`config.mk`:
```
export PLATFORM = asap7
export DESIGN_NAME = msb_scan_seq
export DESIGN_NICKNAME = d
export VERILOG_FILES = /design/src/rtl/msb_scan_pkg.sv /design/src/rtl/msb_chunk_enc.sv /design/src/rtl/msb_scan_seq.sv
export SDC_FILE = /design/constraint.sdc
export NUM_CORES = 1
export LEC_CHECK = 0
export BUFFER_PORTS_ARGS = -buffer_cell BUFx2_ASAP7_75t_R
export CAP_MARGIN = 20
export CORE_ASPECT_RATIO = 0.5
export CORE_MARGIN = 1
export CORE_UTILIZATION = 55
export CORNER = WC
export CTS_BUF_LIST = BUFx8_ASAP7_75t_R
export DETAILED_ROUTE_END_ITERATION = 7
export HOLD_SLACK_MARGIN = 6.0
export PLACE_DENSITY = 0.89
export SKIP_CTS_REPAIR_TIMING = 1
export SYNTH_ARGS = -nofsm -noshare
export SYNTH_HDL_FRONTEND = slang
export SYNTH_SLANG_ARGS = --single-unit
```
`constraint.sdc`:
```
# times in ps, capacitances in fF
create_clock -name clk -period 1060 [get_ports clk]
set_clock_uncertainty 20 [all_clocks]
set_input_delay 106 -clock clk [delete_from_list [all_inputs] [get_ports clk]]
set_output_delay 106 -clock clk [all_outputs]
set_load 2 [all_outputs]
```
`src/rtl/msb_scan_pkg.sv`:
```
// Shared types and sizing helpers for the sequential leading/trailing-one finder.
// Optional feature macro used by the top: MSB_SCAN_EARLY_ZERO_EN.
package msb_scan_pkg;

  typedef enum logic [1:0] {
    IDLE = 2'd0,
    SCAN = 2'd1,
    DONE = 2'd2
  } state_e;

  localparam int DEFAULT_WIDTH = 32;
  localparam int DEFAULT_CHUNK = 8;

  localparam string WIDTH_CHUNK_MSG =
    "msb_scan_seq: WIDTH must be a non-zero multiple of CHUNK";

  function automatic int msbNchunk(input int width, input int chunk);
    return width / chunk;
  endfunction

  function automatic int msbPosW(input int width);
    return $clog2(width + 1);
  endfunction

  // Slice index width; a single-slice build still needs a one-bit register.
  function automatic int msbIdxW(input int nchunk);
    return (nchunk > 1) ? $clog2(nchunk) : 1;
  endfunction

endpackage : msb_scan_pkg

```
`src/rtl/msb_chunk_enc.sv`:
```
// Combinational CHUNK-bit encoder: 1-based position of the highest (or lowest)
// set bit in one slice, plus a nonzero flag.
module msb_chunk_enc
  import msb_scan_pkg::*;
#(
  parameter int CHUNK = DEFAULT_CHUNK,
  parameter int LP_W  = $clog2(CHUNK + 1)
) (
  input  logic [CHUNK-1:0] slice_i,
  input  logic             lsb_mode_i,
  output logic [LP_W-1:0]  local_pos_o,
  output logic             nonzero_o
);

  // The last hit in each loop wins: ascending scan keeps the highest bit,
  // descending scan keeps the lowest.
  always_comb begin
    local_pos_o = '0;
    if (lsb_mode_i) begin
      for (int i = CHUNK - 1; i >= 0; i--) begin
        if (slice_i[i]) local_pos_o = LP_W'(i + 1);
      end
    end else begin
      for (int i = 0; i < CHUNK; i++) begin
        if (slice_i[i]) local_pos_o = LP_W'(i + 1);
      end
    end
  end

  assign nonzero_o = |slice_i;

endmodule : msb_chunk_enc

```
`src/rtl/msb_scan_seq.sv`:
```
// Sequential leading-one / trailing-one finder, one CHUNK slice per clock,
// with valid/ready on both sides. Optional macro: MSB_SCAN_EARLY_ZERO_EN.
module msb_scan_seq
  import msb_scan_pkg::*;
#(
  parameter int WIDTH  = DEFAULT_WIDTH,
  parameter int CHUNK  = DEFAULT_CHUNK,
  parameter int NCHUNK = msbNchunk(WIDTH, CHUNK),
  parameter int POS_W  = msbPosW(WIDTH)
) (
  input  logic             clk,
  input  logic             rst_n,
  input  logic             in_valid,
  output logic             in_ready,
  input  logic [WIDTH-1:0] in_data,
  input  logic             in_lsb_mode,
  output logic             out_valid,
  input  logic             out_ready,
  output logic [POS_W-1:0] out_pos,
  output logic             out_zero
);

  localparam int IDX_W = msbIdxW(NCHUNK);
  localparam int LP_W  = $clog2(CHUNK + 1);

  localparam logic [IDX_W-1:0] IDX_FIRST_MSB = IDX_W'(NCHUNK - 1);
  localparam logic [IDX_W-1:0] IDX_FIRST_LSB = '0;

  if ((CHUNK <= 0) || (WIDTH % CHUNK != 0)) begin : gWidthCheck
    $error("%s", WIDTH_CHUNK_MSG);
  end

  state_e           state_q, state_d;
  logic [WIDTH-1:0] data_q, data_d;
  logic             lsb_q, lsb_d;
  logic [IDX_W-1:0] idx_q, idx_d;
  logic [POS_W-1:0] pos_q, pos_d;
  logic             zero_q, zero_d;

  logic [CHUNK-1:0] sliceW;
  logic [LP_W-1:0]  localPos;
  logic             sliceNonzero;
  logic             lastSlice;

  assign sliceW = data_q[idx_q * CHUNK +: CHUNK];

  msb_chunk_enc #(
    .CHUNK (CHUNK),
    .LP_W  (LP_W)
  ) uChunkEnc (
    .slice_i     (sliceW),
    .lsb_mode_i  (lsb_q),
    .local_pos_o (localPos),
    .nonzero_o   (sliceNonzero)
  );

  assign lastSlice = lsb_q ? (idx_q == IDX_FIRST_MSB) : (idx_q == IDX_FIRST_LSB);

  always_ff @(posedge clk) begin
    if (!rst_n) begin
      state_q <= IDLE;
      data_q  <= '0;
      lsb_q   <= 1'b0;
      idx_q   <= '0;
      pos_q   <= '0;
      zero_q  <= 1'b0;
    end else begin
      state_q <= state_d;
      data_q  <= data_d;
      lsb_q   <= lsb_d;
      idx_q   <= idx_d;
      pos_q   <= pos_d;
      zero_q  <= zero_d;
    end
  end

  // DONE holds the result registers untouched until the consumer takes them.
  always_comb begin
    state_d = state_q;
    data_d  = data_q;
    lsb_d   = lsb_q;
    idx_d   = idx_q;
    pos_d   = pos_q;
    zero_d  = zero_q;

    unique case (state_q)
      IDLE: begin
        if (in_valid) begin
          data_d  = in_data;
          lsb_d   = in_lsb_mode;
          idx_d   = in_lsb_mode ? IDX_FIRST_LSB : IDX_FIRST_MSB;
          state_d = SCAN;
`ifdef MSB_SCAN_EARLY_ZERO_EN
          if (in_data == '0) begin
            pos_d   = '0;
            zero_d  = 1'b1;
            state_d = DONE;
          end
`endif
        end
      end

      SCAN: begin
        if (sliceNonzero) begin
          pos_d   = POS_W'(idx_q) * POS_W'(CHUNK) + POS_W'(localPos);
          zero_d  = 1'b0;
          state_d = DONE;
        end else if (lastSlice) begin
          pos_d   = '0;
          zero_d  = 1'b1;
          state_d = DONE;
        end else begin
          idx_d = lsb_q ? (idx_q + IDX_W'(1)) : (idx_q - IDX_W'(1));
        end
      end

      DONE: begin
        if (out_ready) state_d = IDLE;
      end

      default: state_d = IDLE;
    endcase
  end

  assign in_ready  = (state_q == IDLE);
  assign out_valid = (state_q == DONE);
  assign out_pos   = pos_q;
  assign out_zero  = zero_q;

endmodule : msb_scan_seq

```
==> impl_metrics.yaml, run 1 <==
status:
  outcome: "completed"
setup_path:
  worstPathRequired_ps: 1091
  crit_type: "register to register"
  start_kind: "register"
  cp-end-kind: "register"
  crit_arrival_ps: 735
  path_max_fanout: 15
synthesis:
  avgSynthCellArea_um2: 0.1204
  netlist_area_um2: 36.60
  syn_nets: 341
  yosys_most_used_dff: "DFFHQNx1"
  ys_types: 27
  ys_ff_latch: 44
  synthCells: 304
  yosysTopAreaCell: "DFFHQNx1"
  ys_async_sr_fraction_pct: 0
  synth.area.top_cells: "DFFHQNx1 (35%), OA211x2 (17%), BUFx2 (10%)"
  yosys.area.top_type_share_pct: 35.06
  yosys_warnings: 1
  ys_seq_area_share_pct: 35.06
global_routing:
  grt_pass1_vias: 2319
  grt_pass1_wl_mm: 1.003
  grt-ovfl-total: 0
  grt_start_max_net_pins: 52
  grt_usage_pct: 7.409
cts:
  cts_root_buf: "BUFx8"
  clkLatencyLatePin_ps: 68
  clkTransAtPathRegs_ps: 25
  cts.path.max_buffers: 2
  cts_buffers: 5
  cts.htree.levels: 2
  cts_tree: "built"
  cts.sinks: 44
floorplanning:
  die_area_um2: 105.1
  die_h_um: 7.768
  die-width_um: 13.54
  num_rows: 21
  start_util_pct: 56.12
  io_pins: 46
  core_area_um2: 65.22
routing:
  drt_wl_total_um: 633
  ant_nets: 0
  drc: 0
  vias_per_cell: 7.388
  drt-pass1-iter-count: 4
  num_vias: 2534
  drtIter0Drc: 108
  wl_per_cell_um: 1.845
sta:
  setup_violations: 0
  relSlewSlack_pct: 20.22
  finalHoldViolCount: 0
  worstMarginPinSlew_ps: 255.3
  slew_viol_final: 0
  rsz0062_at_grt: "false"
  max_freq_mhz: 1420
  layout_min_cycle_time_ps: 704.1
  setup_tns_ps: 0
  min_period_over_period_pct: 66.43
placed_design:
  finalWeightedCongestion: 0.5853
  io_buffer_count: 45
  post-dp-hpwl_um: 469.1
  dp.cells: 336
final_layout:
  final_net_count: 338
  final_common_cell: "OA211x2"
  antenna_cells: 0
  layout_common_cells: "OA211x2 (52), BUFx2 (45), DFFHQNx1 (43)"
  area_growth_pct: 2.589
  drive_gt1_share_pct: 39.20
  final_cells: 343
worst_hold_path:
  hp-class: "input port to register"
power_and_ir_drop:
  p_leak_nw: 417.7
  p_per_area_nw_per_um2: 2784
  peakVddDrop_mv: 0.8729
run:
  cap_violations: 0
logic make-up (layout without fill, tap and decap cells):
logic type / count (synthesis) / in the layout / share of synthesized area (%)
AO/OA/AOI/OAI: 92 / 92 / 27.93
XOR/XNOR: 2 / 2 / 0.8765
buffers and inverters: 86 / 83 / 16.25
flip-flops: 44 / 44 / 35.06
AND/OR/NAND/NOR: 80 / 80 / 19.88
sequential cells by signal, summed over array words and instances (netlist names):
register / cells
lsb_q: 1
idx_q: 2
data_q: 32
state_q: 2
out_pos: 6
out_zero: 1
synth_stat cells (6+ instances only):
master    number
NOR2x1        11
AND3x1         7
OR3x1          6
AO21x1        25
BUFx2         50
DFFHQNx1      44
NAND2x1       39
OA211x2       52
INVx1         30
stage by stage:
stage	hold slack (ps)	setup slack, ps	utilization, %	total power [mW]	cell area (µm²)
floorplan	62.53	489.5	-	0.07996	36.60
global placement	67.10	377.0	56.07	0.07951	36.57
detailed placement	71.58	359.6	56.07	0.08020	36.57
CTS	59.94	360.9	57.57	0.1042	37.54
global route	60.84	334.3	57.57	0.1070	37.54
finish	59.82	355.9	57.57	0.1045	37.54
final cells by class:
class | count | area, µm²
Inverter | 30 | 1.312
Clock buffer | 5 | 0.8748
Clock inverter | 2 | 0.1021
Sequential cell | 44 | 12.85
Multi-Input combinational cell | 174 | 17.82
Timing Repair Buffer | 46 | 3.368
Tap cell | 42 | 1.225
Fill cell | 317 | 27.67
worst paths after layout:
| check | start | endpoint | slack (ps) | depth (start not counted) |
|---|---|---|---|---|
| setup / recovery | idx_q[0] | out_pos[0] | 356 | 7 |
| hold / removal | out_ready | state_q[1] | 60 | 3 |
| setup reg to reg | idx_q[0] | out_pos[0] | 356 | 7 |
| hold reg to reg | out_zero | out_zero | 70 | 1 |
metal layers:
layer | routed length (µm) | GRT usage [%] | part of all wire [%] | vias up
M7 | 0 | 0 | 0 | -
M6 | 0 | 0 | 0 | 0
M5 | 26 | 2.614 | 4.1 | 0
M4 | 52 | 2.524 | 8.2 | 38
M3 | 302 | 14.71 | 48 | 156
M2 | 252 | 16.32 | 40 | 1335
M1 | - | - | - | 1005
power breakdown:
group / internal, mW / switching (mW) / total (mW)
clock network: 0.0129 / 0.0123 / 0.0252
registers: 0.0439 / 0.00373 / 0.0478
logic: 0.0166 / 0.0146 / 0.0315
total: 0.0735 / 0.0306 / 0.105
worst max-delay path, stage by stage, from the launching register on:
cell and delay (ps):
DFFHQNx1 141, INVx1 76, OA211x2 85, OR4x1 76
OR4x1 96, OAI21x1 91, AO221x1 61, AND3x1 37
Power figures use the tool's default switching activity.
==> run 2, diff against run 1 <==
--- a/config.mk
+++ b/config.mk
@@ -9,12 +9,12 @@
 export CAP_MARGIN = 20
 export CORE_ASPECT_RATIO = 0.5
 export CORE_MARGIN = 1
-export CORE_UTILIZATION = 55
+export CORE_UTILIZATION = 53
 export CORNER = WC
 export CTS_BUF_LIST = BUFx8_ASAP7_75t_R
 export DETAILED_ROUTE_END_ITERATION = 7
 export HOLD_SLACK_MARGIN = 6.0
-export PLACE_DENSITY = 0.89
+export PLACE_DENSITY = 0.9
 export SKIP_CTS_REPAIR_TIMING = 1
 export SYNTH_ARGS = -nofsm -noshare
 export SYNTH_HDL_FRONTEND = slang
==> constraint.sdc (replaced) <==
# times in ps, capacitances in fF
create_clock -name clk -period 610 [get_ports clk]
set_clock_uncertainty 20 [all_clocks]
set_input_delay 61 -clock clk [delete_from_list [all_inputs] [get_ports clk]]
set_output_delay 61 -clock clk [all_outputs]
set_load 2 [all_outputs]
==> impl_metrics.yaml, run 2 (synthesis results as in run 1) <==
status:
  outcome: "completed"
worst_hold_path:
  hp-class: "input port to register"
  min_delay_path_depth: 3
  hold-path-endpoint: "state_q[1]"
  min-delay-start: "out_ready"
power_and_ir_drop:
  cell_internal_pwr_uw: 132.7
  switching_share_pct: 29.20
  p_per_area_nw_per_um2: 4922
  p_leak_nw: 429.0
  clockPowerShare_pct: 26.2
  comb_power_share_pct: 31.1
  peakVddDrop_mv: 1.902
  switchingPower_uw: 54.93
  power.share.sequential_pct: 42.8
routing:
  ant_nets: 0
  drc: 0
  drt_wl_total_um: 665
  num_vias: 2575
  wl_per_cell_um: 1.900
  drtIter0Drc: 92
  vias_per_cell: 7.357
  drt-pass1-iter-count: 4
global_routing:
  grt-ovfl-total: 0
  grt_usage_pct: 7.856
  grt_pass1_wl_mm: 1.111
  grt_pass1_vias: 2478
  grt_start_max_net_pins: 47
cts:
  clkLatencyLatePin_ps: 69
  cts_buffers: 5
  cts.path.max_buffers: 2
  cts.sinks: 44
  clkTransAtPathRegs_ps: 25
  cts_tree: "built"
  cts.htree.levels: 2
  cts_root_buf: "BUFx8"
setup_path:
  rr_worst_depth: 8
  path_max_fanout: 23
  crit_arrival_ps: 620
  start_kind: "register"
  reg2reg_to: "out_pos[0]"
  r2r-start: "idx_q[1]"
  r2r_slack_ps: 19
  cp-end-kind: "register"
  worstPathRequired_ps: 639
  crit_type: "register to register"
sta:
  min_period_over_period_pct: 96.82
  finalWorstSetupSlack_ps: 19.37
  setup_violations: 0
  max_freq_mhz: 1693
  finalHoldViolCount: 0
  setup_tns_ps: 0
  worstMarginPinSlew_ps: 193.6
  slew_viol_final: 0
  rsz0062_at_grt: "false"
  layout_min_cycle_time_ps: 590.6
  relSlewSlack_pct: 39.51
floorplanning:
  die_h_um: 7.876
  io_pins: 46
  die-width_um: 13.75
  num_rows: 21
  die_area_um2: 108.3
  start_util_pct: 55.08
  core_area_um2: 66.44
placed_design:
  post-place-ws_ps: 15.91
  finalWeightedCongestion: 0.5510
  io_buffer_count: 45
  post-dp-hpwl_um: 493.5
  dp.cells: 342
final_layout:
  area_growth_pct: 4.422
  layout_common_cells: "OA211x2 (52), BUFx2 (50), DFFHQNx1 (43)"
  seqCellArea_um2: 12.85
  antenna_cells: 0
  final_common_cell: "OA211x2"
  fill_cells: 338
  final_net_count: 344
  drive_gt1_share_pct: 40.91
  multi_input_area_um2: 17.82
  final_cells: 350
  largest_reg_flops: 32
  fin_util_pct: 57.52
  top_register: "data_q"
run:
  cap_violations: 0
==> run 2: cell type report <==
| type | count | share of cell area [%] |
|---|---|---|
| Multi-Input combinational cell | 174 | 46.62 |
| Sequential cell | 44 | 33.61 |
| Timing Repair Buffer | 52 | 10.07 |
| Inverter | 30 | 3.434 |
| Tap cell | 42 | 3.205 |
| Clock buffer | 6 | 2.747 |
| Clock inverter | 2 | 0.3052 |
==> run 2: layer usage <==
| metal | global-route usage [%] | routed length [µm] |
|---|---|---|
| M2 | 17.41 | 254 |
| M3 | 16.05 | 311 |
| M4 | 2.392 | 70 |
| M5 | 2.409 | 29 |
| M6 | 0 | 0 |
| M7 | 0 | 0 |
==> run 2: critical path, stage by stage (launching register included) <==
cell	delay, ps
DFFHQNx2	85
BUFx5	59
NAND2x1	20
OA211x2	56
OR4x1	74
OR4x1	93
OAI21x1	69
AO221x1	54
AND3x1	37
==> run 2: how the worst max path moves through the flow <==
stage | from | slack, ps | cells past startpoint | end
finish | idx_q[1] | 19 | 8 | out_pos[0]
global route | idx_q[1] | 4 | 8 | out_pos[1]
CTS | idx_q[1] | 18 | 8 | out_pos[0]
detailed placement | idx_q[1] | 16 | 8 | out_pos[0]
global placement | idx_q[1] | 29 | 8 | out_pos[0]
floorplan | idx_q[1] | 40 | 10 | idx_q[0]
==> run 2: stage by stage <==
step | cell area (µm²) | hold WS, ps | total power, mW
floorplan | 36.60 | 62.53 | 0.1386
global placement | 37.05 | 66.30 | 0.1390
detailed placement | 37.05 | 66.27 | 0.1402
CTS | 38.21 | 14.75 | 0.1876
global route | 38.21 | 17.05 | 0.1931
finish | 38.21 | 15.01 | 0.1881
==> run 2: power groups by stage <==
stage               sequential, mW  combinational [mW]  clock [mW]
floorplan                   0.0821              0.0565           0
global placement            0.0825              0.0565           0
detailed placement          0.0826              0.0576           0
CTS                         0.0805              0.0580      0.0491
global route                0.0808              0.0611      0.0511
finish                      0.0805              0.0584      0.0492
==> run 3, diff against run 2 <==
--- a/config.mk
+++ b/config.mk
@@ -7,15 +7,18 @@
 export LEC_CHECK = 0
 export BUFFER_PORTS_ARGS = -buffer_cell BUFx2_ASAP7_75t_R
 export CAP_MARGIN = 20
+export CELL_PAD_IN_SITES_DETAIL_PLACEMENT = 0
+export CELL_PAD_IN_SITES_GLOBAL_PLACEMENT = 1
 export CORE_ASPECT_RATIO = 0.5
 export CORE_MARGIN = 1
-export CORE_UTILIZATION = 53
+export CORE_UTILIZATION = 41
 export CORNER = WC
 export CTS_BUF_LIST = BUFx8_ASAP7_75t_R
 export DETAILED_ROUTE_END_ITERATION = 7
 export HOLD_SLACK_MARGIN = 6.0
-export PLACE_DENSITY = 0.9
+export PLACE_DENSITY = 0.89
 export SKIP_CTS_REPAIR_TIMING = 1
+export SLEW_MARGIN = 20
 export SYNTH_ARGS = -nofsm -noshare
 export SYNTH_HDL_FRONTEND = slang
 export SYNTH_SLANG_ARGS = --single-unit
==> impl_metrics.yaml, run 3 (synthesis results as in run 1) <==
floorplanning:
  core_area_um2: 86.08
  die-width_um: 15.36
  num_rows: 24
  start_util_pct: 42.51
  die_area_um2: 133.3
  io_pins: 46
  die_h_um: 8.680
sta:
  min_period_over_period_pct: 95.71
  rsz0062_at_grt: "false"
  slew_viol_final: 0
  layout_min_cycle_time_ps: 583.8
  relSlewSlack_pct: 36.96
  setup_violations: 0
  setup_tns_ps: 0
  finalHoldViolCount: 0
  worstMarginPinSlew_ps: 201.7
  max_freq_mhz: 1713
routing:
  num_vias: 2514
  vias_per_cell: 7.082
  drt_wl_total_um: 662
  drc: 0
  ant_nets: 0
  wl_per_cell_um: 1.865
  drtIter0Drc: 73
  drt-pass1-iter-count: 4
final_layout:
  fill_cells: 393
  final_net_count: 343
  area_growth_pct: 5.099
  final_cells: 355
  antenna_cells: 0
  drive_gt1_share_pct: 40.72
  largest_reg_flops: 32
  layout_common_cells: "OA211x2 (52), BUFx2 (47), DFFHQNx1 (43)"
  final_common_cell: "OA211x2"
  top_register: "data_q"
global_routing:
  grt_pass1_wl_mm: 1.074
  grt_usage_pct: 6.218
  grt-ovfl-total: 0
  grt_start_max_net_pins: 51
  grt_pass1_vias: 2336
power_and_ir_drop:
  comb_power_share_pct: 30.7
  cell_internal_pwr_uw: 133.5
  switchingPower_uw: 55.38
  switching_share_pct: 29.26
  peakVddDrop_mv: 1.299
  p_per_area_nw_per_um2: 4922
  power.share.sequential_pct: 42.5
  clockPowerShare_pct: 26.8
  p_leak_nw: 432.1
placed_design:
  dp.cells: 347
  finalWeightedCongestion: 0.5529
  io_buffer_count: 45
  post-dp-hpwl_um: 500
worst_hold_path:
  hp-class: "input port to register"
setup_path:
  crit_arrival_ps: 612
  start_kind: "register"
  crit_type: "register to register"
  cp-end-kind: "register"
  path_max_fanout: 14
  worstPathRequired_ps: 638
run:
  cap_violations: 0
cts:
  cts_tree: "built"
  cts.htree.levels: 2
  cts_buffers: 5
  cts.path.max_buffers: 2
  clkLatencyLatePin_ps: 70
  cts.sinks: 44
  cts_root_buf: "BUFx8"
  clkTransAtPathRegs_ps: 25
status:
  outcome: "completed"
==> run 3: cell types whose count changed in the layout (fill, tap and decap cells not counted), sizes merged <==
| cell | before | now |
|---|---|---|
| BUF | 58 | 57 |
==> run 3: power by group through the flow <==
stage / registers (mW) / clock network (mW) / logic, mW
finish: 0.0804 / 0.0508 / 0.0581
global route: 0.0807 / 0.0531 / 0.0609
CTS: 0.0805 / 0.0513 / 0.0580
detailed placement: 0.0826 / 0 / 0.0578
global placement: 0.0826 / 0 / 0.0568
floorplan: 0.0821 / 0 / 0.0565
==> run 3: final cells by class <==
class	instances	area, µm²	area share, %
sequential	44	12.85	33.40
tap	48	1.400	3.639
timing repair buffer	51	3.864	10.05
clock inverter	2	0.1750	0.4549
multi-input combinational	174	17.82	46.32
inverter	30	1.312	3.412
clock buffer	6	1.050	2.729
==> run 3: worst paths after layout <==
path / startpoint / endpoint / slack (ps) / cells after the start
min: out_ready / state_q[1] / 14 / 3
max reg2reg: idx_q[1] / out_pos[0] / 26 / 8
min reg2reg: out_zero / out_zero / 69 / 1
max: idx_q[1] / out_pos[0] / 26 / 8
==> run 3: metal layers <==
layer,wire length (µm),GRT usage [%]
M7,0,0
M3,304,11.16
M5,32,2.424
M6,0,0
M4,57,2.168
M2,268,14.68
==> run 3: critical path, stage by stage (launching register included) <==
cell and delay, ps:
DFFHQNx2 88, BUFx3 55, NAND2x1 19, OA211x2 56, OR4x1 72, OR4x1 93
OAI21x1 69, AO221x1 53, AND3x1 37
==> run 3: through the flow <==
stage                     power [mW]  utilization [%]  setup slack (ps)  cell area (µm²)  hold WS (ps)
after detailed placement      0.1404            43.26             18.81            37.24         70.43
final                         0.1893            44.68             26.18            38.46         14.27
after CTS                     0.1898            44.68             19.70            38.46         14.33
after floorplan               0.1386                -             39.52            36.60         62.53
after global routing          0.1948            44.68             3.988            38.46         15.75
after global placement        0.1395            43.26             30.02            37.24         67.15
